[config.mk]
export PLATFORM = asap7
export DESIGN_NAME = cache_controller
export DESIGN_NICKNAME = d
export VERILOG_FILES = /design/src/rtl/cache_controller.sv
export SDC_FILE = /design/constraint.sdc
export NUM_CORES = 1
export LEC_CHECK = 0
export BUFFER_PORTS_ARGS = -buffer_cell BUFx2_ASAP7_75t_R
export CAP_MARGIN = 40
export CORE_MARGIN = 1
export CORE_UTILIZATION = 30
export CORNER = TC
export DETAILED_ROUTE_END_ITERATION = 7
export PLACE_DENSITY = 0.63
export SYNTH_ARGS = -nofsm -noshare
export SYNTH_HDL_FRONTEND = slang
export SYNTH_SLANG_ARGS = --single-unit
[constraint.sdc]
# times in ps, capacitances in fF
create_clock -name clk -period 460 [get_ports clk]
set_input_delay 115 -clock clk [delete_from_list [all_inputs] [get_ports clk]]
set_output_delay 115 -clock clk [all_outputs]
set_load 1 [all_outputs]
[src/rtl/cache_controller.sv]
// Sequencing FSM between a CPU load/store port, a direct-mapped cache array and main memory.
// Write-through/write-allocate, one access in flight, saturating read hit/miss counters.
module cache_controller #(
    parameter int unsigned DATA_WIDTH = 32,
    parameter int unsigned CNT_WIDTH  = 16
) (
    input  logic                  clk,
    input  logic                  reset,
    input  logic                  cpu_req,
    input  logic                  cpu_we,
    input  logic [DATA_WIDTH-1:0] cpu_addr,
    input  logic [DATA_WIDTH-1:0] cpu_wdata,
    output logic                  cpu_busy,
    output logic                  cpu_done,
    output logic [DATA_WIDTH-1:0] cpu_rdata,
    input  logic                  cache_hit,
    input  logic [DATA_WIDTH-1:0] cache_rdata,
    output logic [DATA_WIDTH-1:0] cache_addr,
    output logic [DATA_WIDTH-1:0] cache_wdata,
    output logic                  cache_we,
    output logic                  mem_req,
    output logic                  mem_we,
    output logic [DATA_WIDTH-1:0] mem_addr,
    output logic [DATA_WIDTH-1:0] mem_wdata,
    input  logic                  mem_ack,
    input  logic [DATA_WIDTH-1:0] mem_rdata,
    output logic [CNT_WIDTH-1:0]  hit_count,
    output logic [CNT_WIDTH-1:0]  miss_count
);

    typedef enum logic [1:0] {
        S_IDLE   = 2'd0,
        S_LOOKUP = 2'd1,
        S_FILL   = 2'd2,
        S_WMEM   = 2'd3
    } state_t;

    state_t                r_state;
    state_t                w_next;
    logic [DATA_WIDTH-1:0] r_addr;
    logic [DATA_WIDTH-1:0] r_wdata;
    logic                  r_we;
    logic [CNT_WIDTH-1:0]  r_hit_cnt;
    logic [CNT_WIDTH-1:0]  r_miss_cnt;
    logic                  w_hit_inc;
    logic                  w_miss_inc;

    // State, request latch and saturating counters
    always_ff @(posedge clk) begin
        if (reset) begin
            r_state    <= S_IDLE;
            r_addr     <= '0;
            r_wdata    <= '0;
            r_we       <= 1'b0;
            r_hit_cnt  <= '0;
            r_miss_cnt <= '0;
        end else begin
            r_state <= w_next;
            if (r_state == S_IDLE && cpu_req) begin
                r_addr  <= cpu_addr;
                r_wdata <= cpu_wdata;
                r_we    <= cpu_we;
            end
            if (w_hit_inc && (r_hit_cnt != '1)) begin
                r_hit_cnt <= r_hit_cnt + CNT_WIDTH'(1);
            end
            if (w_miss_inc && (r_miss_cnt != '1)) begin
                r_miss_cnt <= r_miss_cnt + CNT_WIDTH'(1);
            end
        end
    end

    // Next state and per-state strobes
    always_comb begin
        w_next      = r_state;
        cpu_done    = 1'b0;
        cpu_rdata   = '0;
        cache_wdata = '0;
        cache_we    = 1'b0;
        mem_req     = 1'b0;
        mem_we      = 1'b0;
        w_hit_inc   = 1'b0;
        w_miss_inc  = 1'b0;
        case (r_state)
            S_IDLE: begin
                if (cpu_req) begin
                    w_next = S_LOOKUP;
                end
            end
            S_LOOKUP: begin
                if (r_we) begin
                    // Write-allocate: the line is written whether or not it hit
                    cache_we    = 1'b1;
                    cache_wdata = r_wdata;
                    w_next      = S_WMEM;
                end else if (cache_hit) begin
                    cpu_done  = 1'b1;
                    cpu_rdata = cache_rdata;
                    w_hit_inc = 1'b1;
                    w_next    = S_IDLE;
                end else begin
                    w_miss_inc = 1'b1;
                    w_next     = S_FILL;
                end
            end
            S_FILL: begin
                mem_req = 1'b1;
                if (mem_ack) begin
                    cache_we    = 1'b1;
                    cache_wdata = mem_rdata;
                    cpu_rdata   = mem_rdata;
                    cpu_done    = 1'b1;
                    w_next      = S_IDLE;
                end
            end
            S_WMEM: begin
                mem_req = 1'b1;
                mem_we  = 1'b1;
                if (mem_ack) begin
                    cpu_done = 1'b1;
                    w_next   = S_IDLE;
                end
            end
            default: begin
                w_next = S_IDLE;
            end
        endcase
    end

    assign cpu_busy   = (r_state != S_IDLE);
    assign cache_addr = r_addr;
    assign mem_addr   = r_addr;
    assign mem_wdata  = r_wdata;
    assign hit_count  = r_hit_cnt;
    assign miss_count = r_miss_cnt;

endmodule

[asap7_excerpts/config.mk]
# Some lines of asap7/config.mk
# The design's config.mk overrides what is set with ?=.
export DONT_USE_CELLS          = *x1p*_ASAP7* *xp*_ASAP7*
export DONT_USE_CELLS          += SDF* ICG*
export PLACE_DENSITY ?= 0.60
export MIN_ROUTING_LAYER       ?= M2
export MIN_CLK_ROUTING_LAYER   ?= M4
export MAX_ROUTING_LAYER       ?= M7
[asap7_excerpts/tech.lef]
# Some lines of asap7/lef/asap7_tech_1x_201209.lef
LAYER M2
  TYPE ROUTING ;
  DIRECTION HORIZONTAL ;
  WIDTH 0.018 ;
  PITCH 0.045 0.036 ;
END M2
LAYER M3
  TYPE ROUTING ;
  DIRECTION VERTICAL ;
  PITCH 0.036 ;
  WIDTH 0.018 ;
END M3
LAYER M4
  TYPE ROUTING ;
  DIRECTION HORIZONTAL ;
  PITCH 0.048 ;
  WIDTH 0.024 ;
END M4
LAYER M5
  TYPE ROUTING ;
  DIRECTION VERTICAL ;
  PITCH 0.048 ;
  WIDTH 0.024 ;
END M5
LAYER M6
  TYPE ROUTING ;
  DIRECTION HORIZONTAL ;
  PITCH 0.064 ;
  WIDTH 0.032 ;
END M6
LAYER M7
  TYPE ROUTING ;
  DIRECTION VERTICAL ;
  PITCH 0.064 ;
  WIDTH 0.032 ;
  TYPE ROUTING ;
  DIRECTION VERTICAL ;
END M7
# Some lines of asap7/lef/asap7sc7p5t_28_R_1x_220121a.lef
SITE asap7sc7p5t
  CLASS CORE ;
  SIZE 0.054 BY 0.270 ;
END asap7sc7p5t
[asap7_excerpts/setRC.tcl]
# Some lines of asap7/setRC.tcl
# Resistance in kohm and capacitance in fF, per um of wire. Final timing uses extracted values instead.
set_layer_rc -layer M2 -resistance 4.62311E-02 -capacitance 1.84542E-01
set_layer_rc -layer M3 -resistance 3.63251E-02 -capacitance 1.53955E-01
set_layer_rc -layer M4 -resistance 2.03083E-02 -capacitance 1.89434E-01
set_layer_rc -layer M5 -resistance 1.93005E-02 -capacitance 1.71593E-01
set_layer_rc -layer M6 -resistance 1.18619E-02 -capacitance 1.76146E-01
set_layer_rc -layer M7 -resistance 1.25311E-02 -capacitance 1.47030E-01
set_wire_rc -signal -resistance 3.23151E-02 -capacitance 1.73323E-01
set_wire_rc -clock -resistance 5.13971E-02 -capacitance 1.44549E-01
[asap7_excerpts/cells.lib]
/* Parts of the Liberty data used for synthesis and timing (excerpt, values as in the source).
   Cells: for some kinds of gate, the type with the most instances after synthesis of run 1. Some
   cells of the worst setup path after layout of run 1 are included. Delay tables are given for some
   arcs of that path. Where several tables fit an arc's edges, the slowest sets its delay; tables
   that set no delay on this path are left out. All files have the units and conditions of the
   first. Other cells, attributes and tables are omitted. */
/* asap7/lib/NLDM/asap7sc7p5t_AO_RVT_TT_nldm_211120.lib.gz */
library (asap7sc7p5t_AO_RVT_TT_nldm_211120) {
  delay_model : table_lookup;
  capacitive_load_unit (1,ff);
  leakage_power_unit : "1pW";
  time_unit : "1ps";
  voltage_unit : "1V";
  nom_temperature : 25;
  nom_voltage : 0.7;
  operating_conditions (PVT_0P7V_25C) {
    process : 1;
    temperature : 25;
    voltage : 0.7;
  }
  lu_table_template (delay_template_7x7_x1) {
    variable_1 : input_net_transition;
    variable_2 : total_output_net_capacitance;
  }
  cell (AO22x1_ASAP7_75t_R) {
    area : 0.13122;
    pin (Y) {
      direction : output;
      function : "(A1 * A2) + (B1 * B2)";
      timing () {
        related_pin : "A2";
        timing_sense : positive_unate;
        timing_type : combinational;
        when : "(A1 * !B1 * B2)";
        cell_rise (delay_template_7x7_x1) {
          index_1 ("5, 10, 20, 40, 80, 160, 320");
          index_2 ("0.72, 1.44, 2.88, 5.76, 11.52, 23.04, 46.08");
          values ( \
            "21.4434, 25.0769, 31.4204, 43.1537, 66.0302, 111.507, 202.309", \
            "22.9466, 26.574, 32.9171, 44.655, 67.5359, 113.016, 203.82", \
            "26.2418, 29.8596, 36.2066, 47.9549, 70.8388, 116.329, 207.138", \
            "31.8018, 35.4712, 41.8559, 53.6247, 76.536, 122.041, 212.85", \
            "39.4461, 43.2104, 49.6956, 61.5817, 84.5814, 130.107, 220.925", \
            "49.8044, 53.8199, 60.4123, 72.3205, 95.351, 141.084, 231.898", \
            "63.2217, 67.6722, 74.704, 86.7974, 109.601, 155.272, 246.215" \
          );
        }
      }
    }
    pin (A1) {
      direction : input;
      capacitance : 0.373286;
    }
    pin (A2) {
      direction : input;
      capacitance : 0.408576;
    }
    pin (B1) {
      direction : input;
      capacitance : 0.396932;
    }
    pin (B2) {
      direction : input;
      capacitance : 0.423442;
    }
  }
}
/* asap7/lib/NLDM/asap7sc7p5t_INVBUF_RVT_TT_nldm_220122.lib.gz */
library (asap7sc7p5t_INVBUF_RVT_TT_nldm_211120) {
  cell (INVx1_ASAP7_75t_R) {
    area : 0.04374;
    leakage_power () {
      value : 51.1588;
    }
    pin (Y) {
      direction : output;
      function : "!A";
    }
    pin (A) {
      direction : input;
      capacitance : 0.619928;
    }
  }
}
/* asap7/lib/NLDM/asap7sc7p5t_OA_RVT_TT_nldm_211120.lib.gz */
library (asap7sc7p5t_OA_RVT_TT_nldm_211120) {
  cell (OA211x2_ASAP7_75t_R) {
    area : 0.11664;
    leakage_power () {
      value : 158.446;
    }
    pin (Y) {
      direction : output;
      function : "(A1 * B * C) + (A2 * B * C)";
    }
    pin (A1) {
      direction : input;
      capacitance : 0.488092;
    }
    pin (A2) {
      direction : input;
      capacitance : 0.516908;
    }
    pin (B) {
      direction : input;
      capacitance : 0.393812;
    }
    pin (C) {
      direction : input;
      capacitance : 0.404454;
    }
  }
}
/* asap7/lib/NLDM/asap7sc7p5t_SEQ_RVT_TT_nldm_220123.lib */
library (asap7sc7p5t_SEQ_RVT_TT_nldm_220123) {
  cell (DFFHQNx1_ASAP7_75t_R) {
    area : 0.2916;
    leakage_power () {
      value : 229.737;
    }
    pin (QN) {
      direction : output;
      function : "IQN";
    }
    pin (CLK) {
      direction : input;
      capacitance : 0.474736;
    }
    pin (D) {
      direction : input;
      capacitance : 0.558822;
    }
    ff (IQN,IQNN) {
      clocked_on : "CLK";
      next_state : "!D";
    }
  }
}
/* asap7/lib/NLDM/asap7sc7p5t_SIMPLE_RVT_TT_nldm_211120.lib.gz */
library (asap7sc7p5t_SIMPLE_RVT_TT_nldm_211120) {
  lu_table_template (delay_template_7x7_x1) {
    variable_1 : input_net_transition;
    variable_2 : total_output_net_capacitance;
  }
  cell (AND3x1_ASAP7_75t_R) {
    area : 0.08748;
    pin (Y) {
      direction : output;
      function : "(A * B * C)";
      timing () {
        related_pin : "A";
        timing_sense : positive_unate;
        timing_type : combinational;
        cell_rise (delay_template_7x7_x1) {
          index_1 ("5, 10, 20, 40, 80, 160, 320");
          index_2 ("0.72, 1.44, 2.88, 5.76, 11.52, 23.04, 46.08");
          values ( \
            "21.9032, 25.6856, 32.1542, 43.9193, 66.7778, 112.209, 202.934", \
            "23.199, 27.0287, 33.423, 45.264, 68.1175, 113.545, 204.27", \
            "26.0651, 29.7847, 36.242, 48.0587, 70.9473, 116.391, 207.117", \
            "30.938, 34.7693, 41.3084, 53.1461, 75.9972, 121.454, 212.187", \
            "37.527, 41.366, 47.9587, 60.032, 83.1851, 128.678, 219.423", \
            "46.8281, 50.8046, 57.4809, 69.4922, 92.6312, 138.593, 229.408", \
            "59.5596, 63.9331, 70.9588, 83.0421, 106.127, 151.84, 243.007" \
          );
        }
      }
    }
    pin (A) {
      direction : input;
      capacitance : 0.589755;
    }
    pin (B) {
      direction : input;
      capacitance : 0.553015;
    }
    pin (C) {
      direction : input;
      capacitance : 0.55229;
    }
  }
  cell (NAND2x1_ASAP7_75t_R) {
    area : 0.08748;
    leakage_power () {
      value : 91.2355;
    }
    pin (Y) {
      direction : output;
      function : "(!A) + (!B)";
    }
    pin (A) {
      direction : input;
      capacitance : 0.990183;
    }
    pin (B) {
      direction : input;
      capacitance : 0.990331;
    }
  }
}
The excerpt's cells in the synthesized netlist of run 1
Instances and area: INVx1 (number 102, area 4.461 sq um); DFFHQNx1 (number 99, area 28.868 sq um); NAND2x1 (number 71, area 6.211 sq um); OA211x2 (number 69, area 8.048 sq um); AO22x1 (number 64, area 8.398 sq um); AND3x1 (number 10, area 0.875 sq um); other types (25) (number 184, area 17.452 sq um); total (number 599, area 74.314 sq um).

Slew, load and delay along the final worst setup path of run 1
With extracted wires. A load is pins plus wire; the timer also models wire resistance, so a delay can differ from the table's value at that load.

Path kind: reg2out. Clock arrival at the launching flip-flop: 66.0 ps.

Arc by arc: DFFHQNx2 (pins CLK to QN, transitions rise to fall, wire delay to the input 0.0 ps, slew at the input 30.5 ps, output load 9.20 fF, cell delay 88.1 ps); INVx2 (pins A to Y, transitions fall to rise, wire delay to the input 0.4 ps, slew at the input 55.2 ps, output load 3.78 fF, cell delay 25.4 ps); AND3x1 (pins A to Y, transitions rise to rise, wire delay to the input 0.2 ps, slew at the input 30.7 ps, output load 1.23 fF, cell delay 31.4 ps); BUFx6f (pins A to Y, transitions rise to rise, wire delay to the input 0.1 ps, slew at the input 18.4 ps, output load 34.55 fF, cell delay 29.0 ps); AO22x1 (pins A2 to Y, transitions rise to rise, wire delay to the input 28.1 ps, slew at the input 102.5 ps, output load 0.79 fF, cell delay 42.7 ps); BUFx2 (pins A to Y, transitions rise to rise, wire delay to the input 0.1 ps, slew at the input 15.3 ps, output load 1.17 fF, cell delay 20.0 ps).

Arrival: 331.5 ps. Data required time: 345.0 ps. Slack: 13.5 ps.

==> flow_metrics.env, run 1 <==
export IMPL_grt_pass1_wl_mm=3.22
export IMPL_finalCriticalPeriod_ps=447
export IMPL_drtIter0Drc=117
export IMPL_synth_distinct_cells=31
export IMPL_ys_seq_area_frac=0.388
export IMPL_dp_hpwl_mm=1.66
export IMPL_dp_cells=979
export IMPL_ys_ff_latch=99
export IMPL_whs_path_depth=1
export IMPL_multiInputGateArea_sq_um=35.4
export IMPL_vdd_drop_max_uv=2000
export IMPL_start_util=0.308
export IMPL_drive_gt1_frac=0.533
export IMPL_grt_max_degree=90
export IMPL_detail_route_antenna_nets=0
export IMPL_synth_nets=733
export IMPL_wl_m4_um=277
export IMPL_wl_m2_um=797
export IMPL_cpPeakStageDelay_ps=88
export IMPL_drc_errors=0
export IMPL_maxSlewHeadroom=0.411
export IMPL_worstMarginPinSlew_ps=189
export IMPL_post_drt_wl_per_cell_um=2.13
export IMPL_fin_skew_ps=5.54
export IMPL_status="completed"
export IMPL_path_cells="INVx2 > AND3x1 > BUFx6f > AO22x1 > BUFx2"
export IMPL_avgSynthCellArea_sq_um=0.124
export IMPL_h_tree_depth=3
export IMPL_numCtsBuffers=9
export IMPL_io_buffers=330
export IMPL_finalCritPeriodShare=0.971
export IMPL_totalPowerFinal_mw=0.623
export IMPL_die_h_um=17.7
export IMPL_seq_area_sq_um=28.9
export IMPL_core_sq_um=241
export IMPL_syn_inst=599
export IMPL_cts_setup_buffers=0
export IMPL_worstHoldEndpoint="miss_count[15]"
export IMPL_hold_violations=0
export IMPL_die_area_sq_um=315
export IMPL_yosys_warnings=1
export IMPL_timing_rr_start="r_state[0]"
export IMPL_rsz0062_at_grt="false"
export IMPL_p_leak_nw=92.0
export IMPL_dr_pass1_iters=3
export IMPL_fin_cells=995
export IMPL_vias_per_cell=6.45
export IMPL_netlist_area_sq_um=74.3
export IMPL_ff2ff_setup_slack_ps=148
export IMPL_drt_total_wl_mm=2.12
export IMPL_cp_arrival_ps=332
export IMPL_clock_latency_ps=68
export IMPL_n_fill_cell=1254
export IMPL_routed_wl_m3_um=896
export IMPL_p_per_area_nw_per_um2=6210
export IMPL_antennaDiodeCount=0
export IMPL_reg2reg_depth=5
export IMPL_grt_pass1_vias=6049
export IMPL_crit_fanout=65
export IMPL_areaGrowthSynthToFinish_pct=35.0
export IMPL_dieWidth_um=17.7
export IMPL_grt_overflow=0
export IMPL_cts_tree="done"
export IMPL_pin_count=331
export IMPL_slew_violations=0
export IMPL_clkTransAtPathRegs_ps=32
export IMPL_fmax_mhz=2240
export IMPL_cts_root_buf="BUFx4"
export IMPL_cts_hold_buf=0
export IMPL_cp_start_kind="register"
export IMPL_endpoint_kind="output port"
export IMPL_fp_row_count=57
export IMPL_required_ps=345
export IMPL_reg2reg_to="miss_count[14]"
export IMPL_whs_ps=55.8
export IMPL_crit_type="register to output port"
export IMPL_cp_slowest_cell="DFFHQNx2"
export IMPL_async_flop_share=0
export IMPL_gp_congestion=0.546
export IMPL_clk_path_buf_depth=2
export IMPL_finalNetCount=1010
export IMPL_setup_viol=0
export IMPL_min_from="miss_count[15]"
export IMPL_synth_main_ff_cell="DFFHQNx1"
export IMPL_grt_total_usage=0.0791
export IMPL_tns_ps=0
export IMPL_cts_resized_gates=0
export IMPL_vias=6420
export IMPL_worstHoldPathType="register to register"
export IMPL_clkSinkCount=99
export IMPL_drv_cap=0
## flip-flops by register name (all words and copies together), names as in the netlist
name / flops
hit_count: 16
miss_count: 16
mem_wdata: 32
cache_addr: 32
r_state: 2
r_we: 1
## how the worst max path moves through the flow
stage                     depth (start not counted)              end  slack [ps]  startpoint
after floorplan                                   4  cache_wdata[12]         120     mem_ack
after global placement                            5    cpu_rdata[22]          75   cache_hit
after detailed placement                          5    cpu_rdata[27]          76   cache_hit
after CTS                                         5    cpu_rdata[27]          15  r_state[1]
after global routing                              5    cpu_rdata[27]           7  r_state[1]
final                                             5    cpu_rdata[27]          13  r_state[1]
## power by group
group	switching [mW]	total, mW	internal (mW)
Clock	0.0985	0.205	0.106
Combinational	0.0594	0.130	0.0709
Sequential	0.0130	0.288	0.275
Total	0.171	0.623	0.452
## per-stage QoR
stage / worst slack [ps] / utilization / cell area, sq um
CTS: 15.4 / 0.416 / 100
global route: 6.62 / 0.416 / 100
global placement: 75.3 / 0.403 / 97.2
detailed placement: 75.9 / 0.403 / 97.2
floorplan: 120 / - / 74.3
finish: 13.5 / 0.416 / 100
## cell usage in the layout, fill, tap and decap left out, types with 4 or more instances in the layout
cell type,netlist,routed
DFFHQNx1,99,98
AND4x1,4,4
NOR2x1,11,11
BUFx2,65,330
AND2x2,11,11
AOI211x1,5,5
OA21x2,10,10
AND4x2,4,4
OR4x1,7,7
AOI21x1,4,4
AO21x1,11,11
OA211x2,69,69
OR3x1,13,13
AND3x1,10,10
INVx1,102,101
XNOR2x2,7,7
BUFx3,8,6
INVx2,3,4
AO22x1,64,64
BUFx4,0,9
OR2x2,4,4
NAND2x1,71,71
## kinds of logic (layout without fill, tap and decap cells)
kind of cell / count (synthesis) / in the layout / share of synthesized area
buffers and inverters: 178 / 460 / 0.136
AO/OA/AOI/OAI: 166 / 166 / 0.271
AND/OR/NAND/NOR: 148 / 148 / 0.188
flip-flops: 99 / 99 / 0.388
XOR/XNOR: 8 / 8 / 0.0175
## critical path: cells and delay by family, from the launching register on
kind	cells	cell delay, ps
flops	1	88
buf+inv	3	74
compound gates	1	43
simple gates	1	31
## layer usage
| metal | vias up | track usage | part of all wire |
|---|---|---|---|
| M1 | 2551 | - | - |
| M2 | 3204 | 0.170 | 0.38 |
| M3 | 482 | 0.139 | 0.42 |
| M4 | 183 | 0.0477 | 0.13 |
| M5 | 0 | 0.0353 | 0.068 |
| M6 | 0 | 0 | 0 |
| M7 | - | 0 | 0 |
## synth_stat cells (all sizes together) (5+ instances only)
master	instances	area [sq um]
AND3	12	1.08
NOR2	11	0.962
OR3	13	1.14
OR4	8	0.831
AOI211	5	0.875
AO22	64	8.40
XNOR2	8	1.30
AND4	8	0.875
OA21	10	1.02
OA211	69	8.05
AO21	11	0.962
AND2	11	0.962
NAND2	72	6.36
BUF	73	5.44
DFFHQN	99	28.9
INV	105	4.64
## area by class of cell
cell class | count | area share
Sequential cell | 99 | 0.288
Clock inverter | 4 | 0.00857
Multi-Input combinational cell | 322 | 0.353
Inverter | 105 | 0.0464
Tap cell | 114 | 0.0331
Timing Repair Buffer | 339 | 0.249
Clock buffer | 12 | 0.0222
Note: power is estimated with default switching activity, not from simulation.
==> inputs of run 2 (changes only) <==
--- a/config.mk
+++ b/config.mk
@@ -12,6 +12,7 @@
 export CORNER = TC
 export DETAILED_ROUTE_END_ITERATION = 7
 export PLACE_DENSITY = 0.63
+export RECOVER_POWER = 100
 export SYNTH_ARGS = -nofsm -noshare
 export SYNTH_HDL_FRONTEND = slang
 export SYNTH_SLANG_ARGS = --single-unit
==> run 2 against run 1 <==
Against the previous run:
- cell area shrank 0.20%
- via count grew 0.39%
- final cell count is the same
- non-clock buffer count is the same
- register-to-register slack lost 21 ps
- flip-flop and latch count is the same
- wire length grew 0.24%
- critical endpoint unchanged
- highest routed layer unchanged
==> flow_metrics.env, run 2 (synthesis results as in run 1) <==
export IMPL_drtIter0Drc=112
export IMPL_finalCritPeriodShare=0.961
export IMPL_slew_violations=0
export IMPL_clock_latency_ps=68
export IMPL_fmax_mhz=2260
export IMPL_final_common_cell="BUFx2"
export IMPL_p_per_area_nw_per_um2=6220
export IMPL_worstHoldEndpoint="miss_count[15]"
export IMPL_cpPeakStageDelay_ps=86
export IMPL_crit_type="register to output port"
export IMPL_grt_pass1_vias=6049
export IMPL_cp_start_kind="register"
export IMPL_finalNetCount=1010
export IMPL_maxSlewHeadroom=0.126
export IMPL_post_drt_wl_per_cell_um=2.13
export IMPL_cts_tree="done"
export IMPL_mostFrequentLayoutCells="BUFx2 (332), INVx1 (102), DFFHQNx1 (98), NAND2x1 (72), OA211x2 (69)"
export IMPL_p_leak_nw=91.5
export IMPL_worstMarginPinSlew_ps=280
export IMPL_fp_row_count=57
export IMPL_comb_power_share=0.209
export IMPL_pwr_share_seq=0.462
export IMPL_clkSinkCount=99
export IMPL_drc_errors=0
export IMPL_seq_area_sq_um=28.9
export IMPL_vdd_drop_max_uv=2000
export IMPL_dp_hpwl_mm=1.66
export IMPL_required_ps=345
export IMPL_ff2ff_setup_slack_ps=127
export IMPL_place_area_sq_um=97.2
export IMPL_tns_ps=0
export IMPL_min_from="miss_count[15]"
export IMPL_multiInputGateArea_sq_um=35.3
export IMPL_drt_total_wl_mm=2.12
export IMPL_die_h_um=17.7
export IMPL_dieWidth_um=17.7
export IMPL_setup_viol=0
export IMPL_timing_rr_start="r_state[0]"
export IMPL_cp_slowest_cell="DFFHQNx2"
export IMPL_vias_per_cell=6.48
export IMPL_start_util=0.308
export IMPL_grt_use_m2=0.170
export IMPL_grt_pass1_wl_mm=3.22
export IMPL_detail_route_antenna_nets=0
export IMPL_gp_congestion=0.546
export IMPL_worstHoldPathType="register to register"
export IMPL_power_switching_mw=0.171
export IMPL_reg2reg_depth=4
export IMPL_n_fill_cell=1253
export IMPL_m4_usage=0.0477
export IMPL_crit_fanout=65
export IMPL_whs_path_depth=1
export IMPL_startpoint="r_state[1]"
export IMPL_antennaDiodeCount=0
export IMPL_finalCriticalPeriod_ps=442
export IMPL_dr_pass1_iters=4
export IMPL_whs_ps=55.8
export IMPL_pin_count=331
export IMPL_core_sq_um=241
export IMPL_top_usage_layer="M2"
export IMPL_fin_area_sq_um=100
export IMPL_status="completed"
export IMPL_die_area_sq_um=315
export IMPL_cpLargestDelayFamily="flip-flops"
export IMPL_areaGrowthSynthToFinish_pct=34.7
export IMPL_endpoint_kind="output port"
export IMPL_drive_gt1_frac=0.528
export IMPL_fin_skew_ps=5.49
export IMPL_swShare=0.274
export IMPL_drv_cap=0
export IMPL_p_clk_frac=0.329
export IMPL_clk_path_buf_depth=2
export IMPL_io_buffers=330
export IMPL_vias=6445
export IMPL_grt_total_usage=0.0791
export IMPL_path_cells="INVx2 > AND3x1 > BUFx6f > AO22x1 > BUFx2"
export IMPL_cp_arrival_ps=327
export IMPL_rsz0062_at_grt="false"
export IMPL_cts_hold_buf=0
export IMPL_hold_violations=0
export IMPL_reg2reg_to="mem_wdata[11]"
export IMPL_numCtsBuffers=9
export IMPL_h_tree_depth=3
export IMPL_grt_overflow=0
export IMPL_grtUsagem3=0.139
export IMPL_grt_max_degree=90
export IMPL_cts_root_buf="BUFx4"
export IMPL_p_int_mw=0.452
export IMPL_critPathBufInv=3
export IMPL_clkTransAtPathRegs_ps=33
-- run 2: per-layer routing --
layer  up-vias  wire [um]
M1        2551          -
M2        3226        798
M3         489        897
M4         179        279
M5           0        145
M6           0          0
M7           -          0
-- run 2: area by class of cell --
type / count / share of cell area
well taps: 114 / 0.0332
inverters: 105 / 0.0463
flip-flops and latches: 99 / 0.288
repair buffers: 339 / 0.249
clock buffers: 12 / 0.0223
multi-input cells: 322 / 0.352
clock inverters: 4 / 0.00859
-- run 2: worst max path at each step --
stage / endpoint / depth (start not counted)
finish: cpu_rdata[27] / 5
global route: cpu_rdata[27] / 5
CTS: cpu_rdata[27] / 5
detailed placement: cpu_rdata[27] / 5
global placement: cpu_rdata[22] / 5
floorplan: cache_wdata[12] / 4
-- run 2: power groups by stage --
stage | combinational (mW) | clock [mW] | sequential [mW]
2_1_floorplan | 0.0821 | 0 | 0.296
3_3_place_gp | 0.131 | 0 | 0.299
3_5_place_dp | 0.132 | 0 | 0.299
4_1_cts | 0.132 | 0.209 | 0.288
5_1_grt | 0.138 | 0.216 | 0.289
6_report | 0.130 | 0.205 | 0.288
-- run 2: per-stage QoR --
stage | std cells | total power [mW] | setup WS [ps] | utilization
after CTS | 995 | 0.629 | 15.4 | 0.416
after floorplan | 599 | 0.379 | 120 | -
after global routing | 995 | 0.643 | 9.55 | 0.415
after detailed placement | 979 | 0.430 | 75.9 | 0.403
final | 995 | 0.623 | 18.0 | 0.415
after global placement | 979 | 0.430 | 75.3 | 0.403
-- run 2: worst reg2reg max path: cells and delay by family, from the launching register on --
family                 cells  stage delay, ps
DFF                        1              84
and+or+nand+nor            2             106
AOI/OAI and AO/OA          1              49
buffers and inverters      1              81
-- run 2: repair_timing --
action                                  in CTS  in global routing
gates resized for setup                      0                  1
endpoints found under the setup margin       0                 26
setup buffers                                0                  0
==> inputs of run 3 (changes only) <==
--- a/config.mk
+++ b/config.mk
@@ -5,13 +5,13 @@
 export SDC_FILE = /design/constraint.sdc
 export NUM_CORES = 1
 export LEC_CHECK = 0
-export BUFFER_PORTS_ARGS = -buffer_cell BUFx2_ASAP7_75t_R
+export BUFFER_PORTS_ARGS = -buffer_cell BUFx4_ASAP7_75t_R
 export CAP_MARGIN = 40
 export CORE_MARGIN = 1
-export CORE_UTILIZATION = 30
+export CORE_UTILIZATION = 29
 export CORNER = TC
 export DETAILED_ROUTE_END_ITERATION = 7
-export PLACE_DENSITY = 0.63
+export PLACE_DENSITY = 0.62
 export RECOVER_POWER = 100
 export SYNTH_ARGS = -nofsm -noshare
 export SYNTH_HDL_FRONTEND = slang
==> run 3 against run 2 <==
Against the previous run:
- wire length grew 3.5%
- combinational power grew 24%
- flip-flop and latch count stayed put
- non-clock buffer count rose by 2
- critical path depth unchanged
- core utilization up 2.4 points
- first-iteration DRC count shrank 14%
- final cell count is 0.40% higher
- critical path type unchanged
- critical endpoint is now cpu_rdata[31]
==> flow_metrics.env, run 3 (synthesis results as in run 1) <==
export IMPL_maxSlewHeadroom=0.0797
export IMPL_p_leak_nw=114
export IMPL_whs_ps=57.0
export IMPL_cp_arrival_ps=318
export IMPL_worstMarginPinSlew_ps=294
export IMPL_dr_pass1_iters=2
export IMPL_cp_start_kind="register"
export IMPL_cts_root_buf="BUFx4"
export IMPL_finalNetCount=1012
export IMPL_h_tree_depth=3
export IMPL_clock_latency_ps=69
export IMPL_fmax_mhz=2310
export IMPL_core_sq_um=249
export IMPL_wl_m2_um=831
export IMPL_finalCritPeriodShare=0.941
export IMPL_grt_max_degree=90
export IMPL_pin_count=331
export IMPL_cts_setup_buffers=0
export IMPL_hold_violations=0
export IMPL_dp_cells=983
export IMPL_numCtsBuffers=9
export IMPL_slew_violations=0
export IMPL_clkSinkCount=99
export IMPL_die_h_um=18.0
export IMPL_crit_type="register to output port"
export IMPL_p_per_area_nw_per_um2=5830
export IMPL_grt_pass1_vias=5953
export IMPL_routed_wl_m3_um=911
export IMPL_drc_errors=0
export IMPL_worstHoldPathType="register to register"
export IMPL_cts_tree="done"
export IMPL_totalPowerFinal_mw=0.639
export IMPL_fin_cells=999
export IMPL_routed_top_layer="M5"
export IMPL_required_ps=345
export IMPL_vias_per_cell=6.50
export IMPL_gp_congestion=0.547
export IMPL_wl_m4_um=287
export IMPL_grt_total_usage=0.0786
export IMPL_tns_ps=0
export IMPL_clk_path_buf_depth=2
export IMPL_dieWidth_um=18.0
export IMPL_dp_hpwl_mm=1.73
export IMPL_areaGrowthSynthToFinish_pct=47.5
export IMPL_status="completed"
export IMPL_drv_cap=0
export IMPL_drtIter0Drc=96
export IMPL_cts_resized_gates=0
export IMPL_drive_gt1_frac=0.524
export IMPL_fin_skew_ps=5.87
export IMPL_vdd_drop_max_uv=2040
export IMPL_crit_fanout=25
export IMPL_grt_overflow=0
export IMPL_setup_viol=0
export IMPL_endpoint_kind="output port"
export IMPL_io_buffers=330
export IMPL_start_util=0.298
export IMPL_cts_hold_buf=0
export IMPL_n_fill_cell=1252
export IMPL_mostFrequentLayoutCells="BUFx4 (338), INVx1 (105), DFFHQNx1 (99), NAND2x1 (72), OA211x2 (69)"
export IMPL_detail_route_antenna_nets=0
export IMPL_final_common_cell="BUFx4"
export IMPL_antennaDiodeCount=0
export IMPL_fp_row_count=58
export IMPL_grt_pass1_wl_mm=3.24
export IMPL_die_area_sq_um=324
export IMPL_rsz0062_at_grt="false"
export IMPL_ff2ff_setup_slack_ps=140
export IMPL_drt_total_wl_mm=2.19
export IMPL_clkTransAtPathRegs_ps=34
export IMPL_post_drt_wl_per_cell_um=2.20
export IMPL_vias=6494
export IMPL_finalCriticalPeriod_ps=433
-- run 3: final timing paths --
path | start | to | cells past startpoint
setup / recovery | r_state[0] | cpu_rdata[31] | 5
hold / removal | miss_count[15] | miss_count[15] | 1
setup reg to reg | r_state[0] | miss_count[14] | 5
hold reg to reg | miss_count[15] | miss_count[15] | 1
-- run 3: cell type report --
class	instances	area (sq um)	area share
Clock inverter	5	1.04	0.00945
Tap cell	116	3.38	0.0309
Sequential cell	99	28.9	0.263
Timing Repair Buffer	341	34.6	0.316
Clock buffer	11	1.79	0.0164
Inverter	105	4.59	0.0419
Multi-Input combinational cell	322	35.3	0.322
-- run 3: through the flow --
step | instance area, sq um | setup WS [ps] | utilization
floorplan | 74.3 | 120 | -
finish | 110 | 27.0 | 0.439
global placement | 107 | 68.4 | 0.429
CTS | 110 | 28.4 | 0.440
detailed placement | 107 | 67.5 | 0.429
global route | 110 | 14.0 | 0.439
-- run 3: per-layer routing --
metal | global-route usage | up-vias
M1 | - | 2556
M4 | 0.0415 | 182
M2 | 0.175 | 3278
M7 | 0 | -
M5 | 0.0365 | 0
M3 | 0.138 | 478
M6 | 0 | 0
-- run 3: critical path: stages (launching register included) --
cell and delay (ps):
DFFHQNx1 79, INVx1 29, AND4x1 39, BUFx3 35, AO22x1 32, BUFx4 26
-- run 3: power by group --
group | internal, mW | leakage [nW] | total (mW) | switching, mW
clock network | 0.0880 | 3.38 | 0.191 | 0.104
logic | 0.101 | 88.1 | 0.161 | 0.0597
registers | 0.275 | 22.2 | 0.287 | 0.0124
total | 0.464 | 114 | 0.639 | 0.176
